<file path="src/rtl/ddc_edid_responder.sv">
// DDC/EDID I2C target: synchronises and deglitches SCL/SDA, then answers reads
// of an external EDID store through an auto-incrementing byte offset.
module ddc_edid_responder #(
  parameter logic [6:0] DEVICE_ADDRESS = 7'h50,
  parameter int         FILTER_LENGTH  = 4
) (
  input  logic       system_clock,
  input  logic       system_reset,
  input  logic       scl_input,
  input  logic       sda_input,
  output logic       sda_output,
  output logic [7:0] edid_address,
  input  logic [7:0] edid_data,
  output logic       busy,
  output logic       read_done
);

  localparam int CW = (FILTER_LENGTH > 1) ? $clog2(FILTER_LENGTH + 1) : 1;

  localparam logic [2:0] IDLE         = 3'd0;
  localparam logic [2:0] ADDRESS      = 3'd1;
  localparam logic [2:0] ADDRESS_ACK  = 3'd2;
  localparam logic [2:0] WRITE_OFFSET = 3'd3;
  localparam logic [2:0] WRITE_ACK    = 3'd4;
  localparam logic [2:0] READ_DATA    = 3'd5;
  localparam logic [2:0] READ_ACK     = 3'd6;
  localparam logic [2:0] IGNORE       = 3'd7;

  logic [1:0] raw_lines;
  logic [1:0] filt_lines;
  assign raw_lines = {sda_input, scl_input};

  // Line 0 is SCL, line 1 is SDA; a level only changes after FILTER_LENGTH
  // consecutive disagreeing samples.
  generate
    for (genvar gi = 0; gi < 2; gi++) begin : g_line
      logic          sync1_reg;
      logic          sync2_reg;
      logic          filt_reg;
      logic [CW-1:0] cnt_reg;

      always_ff @(posedge system_clock) begin
        if (system_reset) begin
          sync1_reg <= 1'b1;
          sync2_reg <= 1'b1;
          filt_reg  <= 1'b1;
          cnt_reg   <= '0;
        end else begin
          sync1_reg <= raw_lines[gi];
          sync2_reg <= sync1_reg;
          if (sync2_reg == filt_reg) begin
            cnt_reg <= '0;
          end else if (cnt_reg == CW'(FILTER_LENGTH - 1)) begin
            filt_reg <= sync2_reg;
            cnt_reg  <= '0;
          end else begin
            cnt_reg <= cnt_reg + CW'(1);
          end
        end
      end

      assign filt_lines[gi] = filt_reg;
    end
  endgenerate

  logic scl_f, sda_f, scl_prev_reg, sda_prev_reg;
  logic scl_rise, scl_fall, start_det, stop_det;

  assign scl_f     = filt_lines[0];
  assign sda_f     = filt_lines[1];
  assign scl_rise  = scl_f & ~scl_prev_reg;
  assign scl_fall  = ~scl_f & scl_prev_reg;
  assign start_det = scl_f & scl_prev_reg & sda_prev_reg & ~sda_f;
  assign stop_det  = scl_f & scl_prev_reg & ~sda_prev_reg & sda_f;

  logic [2:0] state_reg;
  logic [3:0] bit_cnt_reg;
  logic [7:0] shift_reg, tx_reg, offset_reg;
  logic       sda_out_reg, busy_reg, read_done_reg, offset_set_reg, ack_reg;

  always_ff @(posedge system_clock) begin
    if (system_reset) begin
      scl_prev_reg   <= 1'b1;
      sda_prev_reg   <= 1'b1;
      state_reg      <= IDLE;
      bit_cnt_reg    <= '0;
      shift_reg      <= '0;
      tx_reg         <= '0;
      offset_reg     <= '0;
      sda_out_reg    <= 1'b1;
      busy_reg       <= 1'b0;
      read_done_reg  <= 1'b0;
      offset_set_reg <= 1'b0;
      ack_reg        <= 1'b1;
    end else begin
      scl_prev_reg  <= scl_f;
      sda_prev_reg  <= sda_f;
      read_done_reg <= 1'b0;
      // Bus conditions outrank any bit activity seen on the same cycle.
      if (start_det) begin
        state_reg   <= ADDRESS;
        bit_cnt_reg <= '0;
        sda_out_reg <= 1'b1;
        busy_reg    <= 1'b0;
      end else if (stop_det) begin
        state_reg   <= IDLE;
        sda_out_reg <= 1'b1;
        busy_reg    <= 1'b0;
      end else begin
        case (state_reg)
          ADDRESS, WRITE_OFFSET: begin
            if (scl_rise) begin
              shift_reg   <= {shift_reg[6:0], sda_f};
              bit_cnt_reg <= bit_cnt_reg + 4'd1;
            end else if (scl_fall && bit_cnt_reg == 4'd8) begin
              bit_cnt_reg <= '0;
              if (state_reg == WRITE_OFFSET) begin
                // Only the first written byte is an offset; later ones are dropped.
                if (!offset_set_reg) offset_reg <= shift_reg;
                offset_set_reg <= 1'b1;
                state_reg      <= WRITE_ACK;
                sda_out_reg    <= 1'b0;
              end else if (shift_reg[7:1] == DEVICE_ADDRESS) begin
                state_reg   <= ADDRESS_ACK;
                sda_out_reg <= 1'b0;
                busy_reg    <= 1'b1;
              end else begin
                state_reg <= IGNORE;
              end
            end
          end
          ADDRESS_ACK: begin
            if (scl_fall) begin
              if (shift_reg[0]) begin
                state_reg   <= READ_DATA;
                tx_reg      <= edid_data;
                sda_out_reg <= edid_data[7];
              end else begin
                state_reg      <= WRITE_OFFSET;
                offset_set_reg <= 1'b0;
                sda_out_reg    <= 1'b1;
              end
            end
          end
          WRITE_ACK: begin
            if (scl_fall) begin
              state_reg   <= WRITE_OFFSET;
              sda_out_reg <= 1'b1;
            end
          end
          READ_DATA: begin
            if (scl_rise) begin
              bit_cnt_reg <= bit_cnt_reg + 4'd1;
            end else if (scl_fall) begin
              if (bit_cnt_reg == 4'd8) begin
                state_reg   <= READ_ACK;
                bit_cnt_reg <= '0;
                sda_out_reg <= 1'b1;
              end else begin
                sda_out_reg <= tx_reg[6];
                tx_reg      <= {tx_reg[6:0], 1'b1};
              end
            end
          end
          READ_ACK: begin
            if (scl_rise) begin
              ack_reg       <= sda_f;
              read_done_reg <= 1'b1;
              offset_reg    <= offset_reg + 8'd1;
            end else if (scl_fall) begin
              if (!ack_reg) begin
                state_reg   <= READ_DATA;
                tx_reg      <= edid_data;
                sda_out_reg <= edid_data[7];
              end else begin
                state_reg <= IGNORE;
              end
            end
          end
          default: sda_out_reg <= 1'b1;
        endcase
      end
    end
  end

  assign sda_output   = sda_out_reg;
  assign edid_address = offset_reg;
  assign busy         = busy_reg;
  assign read_done    = read_done_reg;

endmodule

</file>
<file path="config.mk">
export PLATFORM = asap7
export DESIGN_NAME = ddc_edid_responder
export DESIGN_NICKNAME = d
export VERILOG_FILES = /design/src/rtl/ddc_edid_responder.sv
export SDC_FILE = /design/constraint.sdc
export NUM_CORES = 1
export LEC_CHECK = 0
export BUFFER_PORTS_ARGS = -buffer_cell BUFx4_ASAP7_75t_R
export CAP_MARGIN = 20
export CORE_MARGIN = 1.5
export CORE_UTILIZATION = 60
export CORNER = BC
export DETAILED_ROUTE_END_ITERATION = 10
export MAX_ROUTING_LAYER = M5
export PLACE_DENSITY = 0.89
export REMOVE_ABC_BUFFERS = 1
export SETUP_SLACK_MARGIN = 30.0
export SKIP_CTS_REPAIR_TIMING = 1
export SYNTH_ARGS = -nofsm -noshare
export SYNTH_HDL_FRONTEND = slang
export SYNTH_SLANG_ARGS = --single-unit
</file>
<file path="constraint.sdc">
# times in ps, capacitances in fF
create_clock -name system_clock -period 250 [get_ports system_clock]
set_input_delay 12.5 -clock system_clock [delete_from_list [all_inputs] [get_ports system_clock]]
set_output_delay 12.5 -clock system_clock [all_outputs]
set_load 3 [all_outputs]
</file>
-- Word-level counts from Yosys, hierarchy flattened
Cells that the tools add are included.
Widths: inputs -> output; s select.
- $add $sub $neg: 4
- equality and inequality tests: 41
- muxes and demuxes: 58
- bitwise logic cells: 18
- reduce and logical (&&, ||, !) cells: 25
- operators by type and width (operator ; number):
    $mux 7 ; 8
    $mux 8 ; 5
    $mux 3 ; 12
    $ne 4x4->1 const B ; 9
    $ne 2x2->1 const B ; 16
    $reduce_and 10->1 ; 3
    $mux 1 ; 21
    $pmux 7 s3 ; 1
    $mux 4 ; 5
    $pmux 8 s2 ; 1
    $reduce_and 8->1 ; 2
    $pmux 3 s5 ; 1
    $eq 3x2->1 const B ; 4
    $ne 3x3->1 const B ; 4
    $not 1->1 ; 11
    $reduce_and 11->1 ; 1
    $reduce_and 5->1 ; 2
    $eq 3x3->1 const B ; 3
    $reduce_or 3->1 ; 3
    $add 8x1->8 const B ; 1
    $pmux 4 s2 ; 1
    $reduce_and 4->1 ; 2
    $and 1x1->1 ; 7
    $eq 7x7->1 const B ; 1
    16 further kinds ; 22
- register bits: 49
- bits of input ports: 12
- output and inout bits: 11
- logic and storage cells: 167

-- Longest topological paths before layout
- depth in word-level cells: 8
- gate-level depth with buffers: 7
- depth with buffers taken out: 5

-- Worst setup path after synthesis
Ideal clock, no wire load.
- path kind: reg2reg
- start point: register state_reg[2]
- end point: register offset_reg[3], in the netlist edid_address[3]
- setup time: 9.2 ps
- arrival time: 180.9 ps
- data required time: 240.8 ps
- path slack: 59.9 ps
- cell stages (with the launch flop): 7
- path buffers: 1
- period minus slack after synthesis: 190.1 ps
- path through: DFFHQNx1 INVx1 AND3x1 BUFx2 AND2x2 OR4x1 AO32x1
- cells in the longest elaborated chain, start to end: 4
- elaborated cells between the ends (all ways): 12
- classes of those cells: eq/ne: 8; mux: 1; reduce/logical: 3
- RTL lines (item ; line ; source):
    start, declared ; 76 ; logic [2:0] state_reg;
    start signal, assigned ; 85 ; state_reg <= IDLE;
    start signal, assigned ; 101 ; state_reg <= ADDRESS;
    start signal, assigned ; 106 ; state_reg <= IDLE;
    $eq 3x2->1 or $eq 3x1->1 (tied branches) ; 110, 117 ;
    $reduce_or 2->1 ; 110 ; case (state_reg)
    $ne 2x2->1 (no line) or $reduce_bool 2->1 (tied branches) ; n/a ;
    $reduce_and 8->1 (no line) ; n/a ;
    end signal, assigned ; 119 ; if (!offset_set_reg) offset_reg <= shift_reg;
    end signal, assigned ; 169 ; offset_reg <= offset_reg + 8'd1;
    end, declared ; 78 ; logic [7:0] shift_reg, tx_reg, offset_reg;
Parallel ways exist; a longest one is shown, timed or not.
A chain may end at the register's enable or synchronous reset.

-- Final worst setup path
- start point: register state_reg[0]
- end point: register tx_reg[6]
- cells in the longest elaborated chain, start to end: 3
- elaborated cells between the ends (all ways): 14
- classes of those cells: eq/ne: 11; mux: 1; reduce/logical: 2
- RTL lines (item ; line ; source):
    $eq 3x3->1 or $eq 3x2->1 (tied branches) ; 110 ;
    $ne 2x2->1 (no line) or $reduce_bool 3->1 (tied branches) ; n/a ;
    $reduce_and 11->1 (no line) ; n/a ;
    end signal, assigned ; 136 ; tx_reg <= edid_data;
    end signal, assigned ; 161 ; tx_reg <= {tx_reg[6:0], 1'b1};
    end signal, assigned ; 173 ; tx_reg <= edid_data;
    end, declared ; 78 ;
Parallel ways exist; a longest one is shown, timed or not.

==> flow_metrics.py <==
metrics = {
    "setup_path": {
        "end_kind": "register",
        "crit_arrival_ps": 241,
        "critPathMaxFanout": 13,
        "crit_path_end": "tx_reg[6]$_SDFFE_PP0P_",
        "cpPeakStageDelay_ps": 64,
        "crit_cells": 5,
        "path_cells": "BUFx3 > OR3x1 > OR2x2 > AND4x1 > AOI211x1",
        "cp-start-kind": "register",
        "crit_buf_inv": 1,
        "cp-startpoint": "state_reg[0]$_SDFFE_PP0P_",
        "cpMaxStageDelayCell": "DFFHQNx2",
        "reg2reg_slack_ps": 40,
        "timing.rr.start": "state_reg[0]$_SDFFE_PP0P_",
        "critPathRequiredTime_ps": 281,
        "cp_top_family": "simple AND/OR/NAND/NOR gates",
        "path_class": "reg2reg",
        "rr_worst_depth": 5,
        "r2r_end": "tx_reg[6]$_SDFFE_PP0P_",
    },
    "power_and_ir_drop": {
        "seqPwrFrac_pct": 57.2,
        "power_per_cell_area_nw_per_um2": 11000,
        "ir_drop_mv": 4.57,
        "comb_power_share_pct": 4.1,
        "switching_power_w": 0.000117,
        "p_total_w": 0.000518,
        "pwr-share-clk_pct": 38.7,
        "p_sw_share_pct": 22.6,
        "p_leak_nw": 31.0,
        "internal-power_w": 0.000401,
    },
    "grt": {
        "grt-ovfl-total": 0,
        "grt_max_degree": 25,
        "grt_pass1_wl_um": 1250,
        "busiest_layer": "M2",
        "grt_use_total_pct": 9.52,
        "grt_util_m4_pct": 1.97,
        "grtUsagem3_pct": 14.6,
        "grt_pass1_vias": 2768,
        "grtUsagem2_pct": 17.2,
    },
    "logic_synthesis": {
        "synth.distinct_cells": 39,
        "netlist_instances": 331,
        "synth_comb_area_leader": "simple AND/OR/NAND/NOR gates",
        "synth_area_per_cell_um2": 0.127,
        "yosysSeqAreaShare_pct": 33.9,
        "netlist_area_um2": 42.2,
        "synthFlopType": "DFFHQNx1",
        "ys.warnings.count": 1,
        "synth_compound_area_share_pct": 25.1,
        "synth_xor_area_share_pct": 1.90,
        "async_flop_share_pct": 0,
        "synthSimpleGateAreaFrac_pct": 31.5,
        "ys_ff_latch": 49,
        "synthAdderAreaFrac_pct": 0,
    },
    "clocking": {
        "cts.clk_slew.worst_paths_ps": 36,
        "cts_tree": "built",
        "htreeDepth": 2,
        "cts_made_buffers": 5,
        "cts_num_sinks": 49,
        "ctsLongestPathBuffers": 2,
        "clkLatencyLatePin_ps": 44,
        "cts_root_buf": "BUFx2",
    },
    "sta": {
        "finalSetupTns_ps": 0,
        "drv_slew": 0,
        "hold_viol": 0,
        "finalClockSkew_ps": 5.12,
        "worst_slew_pin_slew_ps": 76.2,
        "fmax_mhz": 4770,
        "max-slew-margin-rel_pct": 76.2,
        "finalSetupViolations": 0,
        "fin_ws_ps": 40.4,
        "rsz0062_at_grt": "false",
        "finalCriticalPeriod_ps": 210,
        "period_share_pct": 83.9,
    },
    "floorplanning": {
        "die_y_um": 11.4,
        "die_w_um": 11.4,
        "rows": 30,
        "core_area_um2": 67.8,
        "io_pins": 23,
        "start_util_pct": 62.2,
        "dieArea_um2": 130,
    },
    "placed_design": {
        "post-place-ws_ps": 42.4,
        "hpwl_um": 543,
        "gp_congestion": 0.621,
        "port_buffers": 22,
    },
    "drt": {
        "drtIter0Drc": 65,
        "drt-total-wl_um": 747,
        "dr.pass1.iters": 3,
        "drcViolationCount": 0,
        "drtAntennaViolNets": 0,
        "viasPerCell": 7.34,
        "num_vias": 3048,
        "wire_per_inst_um": 1.80,
    },
    "min_path": {
        "worstHoldPathType": "in2reg",
    },
    "final_layout": {
        "synthToLayoutAreaGrowth_pct": 11.1,
        "register_area_um2": 14.3,
        "fillers": 328,
        "nets": 366,
        "drive_gt1_share_pct": 34.4,
        "multi_input_area_um2": 24.7,
        "antenna-diode-count": 0,
    },
    "outcome": {
        "status": "complete, no violations",
    },
    "flow_run": {
        "drv_cap": 0,
    },
}
placed cells by master (no fill, tap or decap), types with 6 or more instances in the layout:
| cell type | n |
|---|---|
| AOI21x1 | 6 |
| AND3x1 | 16 |
| BUFx2 | 10 |
| BUFx4 | 22 |
| OR2x2 | 13 |
| NAND2x1 | 24 |
| OR4x1 | 16 |
| OA21x2 | 11 |
| AND4x1 | 10 |
| BUFx3 | 7 |
| OA211x2 | 14 |
| AOI211x1 | 8 |
| DFFHQNx1 | 48 |
| NOR2x1 | 17 |
| INVx1 | 33 |
| AO21x1 | 18 |
| OR3x1 | 13 |
| AND2x2 | 21 |
power by group through the flow:
stage	logic (W)	clock network [W]	registers, W
after floorplan	0.00000882	0	0.000308
after global placement	0.0000194	0	0.000308
after detailed placement	0.0000197	0	0.000308
after CTS	0.0000197	0.000201	0.000296
after global routing	0.0000223	0.000209	0.000296
final	0.0000213	0.000200	0.000296
layout make-up:
cell class,count,share of cell area [%]
Multi-Input combinational cell,228,52.7
Sequential cell,49,30.5
Inverter,36,3.58
Tap cell,60,3.73
Clock buffer,7,1.96
Timing Repair Buffer,34,6.87
Clock inverter,1,0.684
kinds of logic after synthesis:
logic type	count (synthesis)
compound gates	82
xor+xnor	5
simple gates	141
buf+inv	54
flops	49
metrics by stage:
step	hold WS (ps)	utilization [%]	std cells	instance area, um^2
after floorplan	7.76	-	313	40.7
after global placement	30.9	66.8	402	45.3
after detailed placement	31.0	66.8	402	45.3
after CTS	-14.9	68.6	410	46.5
after global routing	5.00	69.2	415	46.9
final	4.10	69.2	415	46.9
Yosys cell counts, types with 2 or more instances:
| master | number | area [um^2] |
|---|---|---|
| AND3x1 | 16 | 1.40 |
| AND2x2 | 21 | 1.84 |
| AO22x1 | 2 | 0.262 |
| AO31x2 | 2 | 0.467 |
| OR2x2 | 13 | 1.14 |
| OAI21x1 | 3 | 0.350 |
| OR4x1 | 16 | 1.63 |
| AOI221x1 | 3 | 0.612 |
| OR5x1 | 4 | 0.467 |
| OR3x1 | 13 | 1.14 |
| NOR2x1 | 17 | 1.49 |
| INVx1 | 33 | 1.44 |
| OA31x2 | 3 | 0.656 |
| AO211x2 | 2 | 0.467 |
| OA21x2 | 11 | 1.12 |
| DFFHQNx1 | 49 | 14.3 |
| AND5x1 | 3 | 0.350 |
| OAI22x1 | 2 | 0.292 |
| OA22x2 | 2 | 0.292 |
| AO32x1 | 4 | 0.467 |
| NAND2x1 | 24 | 2.10 |
| AO21x1 | 18 | 1.57 |
| AOI211x1 | 8 | 1.40 |
| XOR2x2 | 4 | 0.642 |
| AND4x1 | 10 | 1.02 |
| AOI21x1 | 6 | 0.700 |
| BUFx3 | 5 | 0.437 |
| INVx2 | 2 | 0.117 |
| OA211x2 | 14 | 1.63 |
| BUFx2 | 11 | 0.802 |
| BUFx6f | 2 | 0.292 |
how the worst min path moves through the flow:
stage	from	endpoint	slack (ps)	depth (start not counted)
floorplan	system_reset	offset_set_reg$_SDFFE_PP0P_	8	1
global placement	g_line[1].sync1_reg$_SDFF_PP1_	g_line[1].sync2_reg$_SDFF_PP1_	31	1
detailed placement	g_line[0].sync1_reg$_SDFF_PP1_	g_line[0].sync2_reg$_SDFF_PP1_	31	1
CTS	sda_input	g_line[1].sync1_reg$_SDFF_PP1_	-15	2
global route	system_reset	tx_reg[0]$_SDFFE_PP0P_	5	3
finish	system_reset	tx_reg[0]$_SDFFE_PP0P_	4	3
tightest hold or removal path, cell delays in order:
cell      delay (ps)
BUFx2             10
BUFx4             26
AOI211x1          11
per-layer routing:
layer,part of all wire [%],routed length [um]
M2,40,298
M3,48,361
M4,8.8,66
M5,2.8,21
M6,0,0
M7,0,0
(Power assumes the default switching activity.)
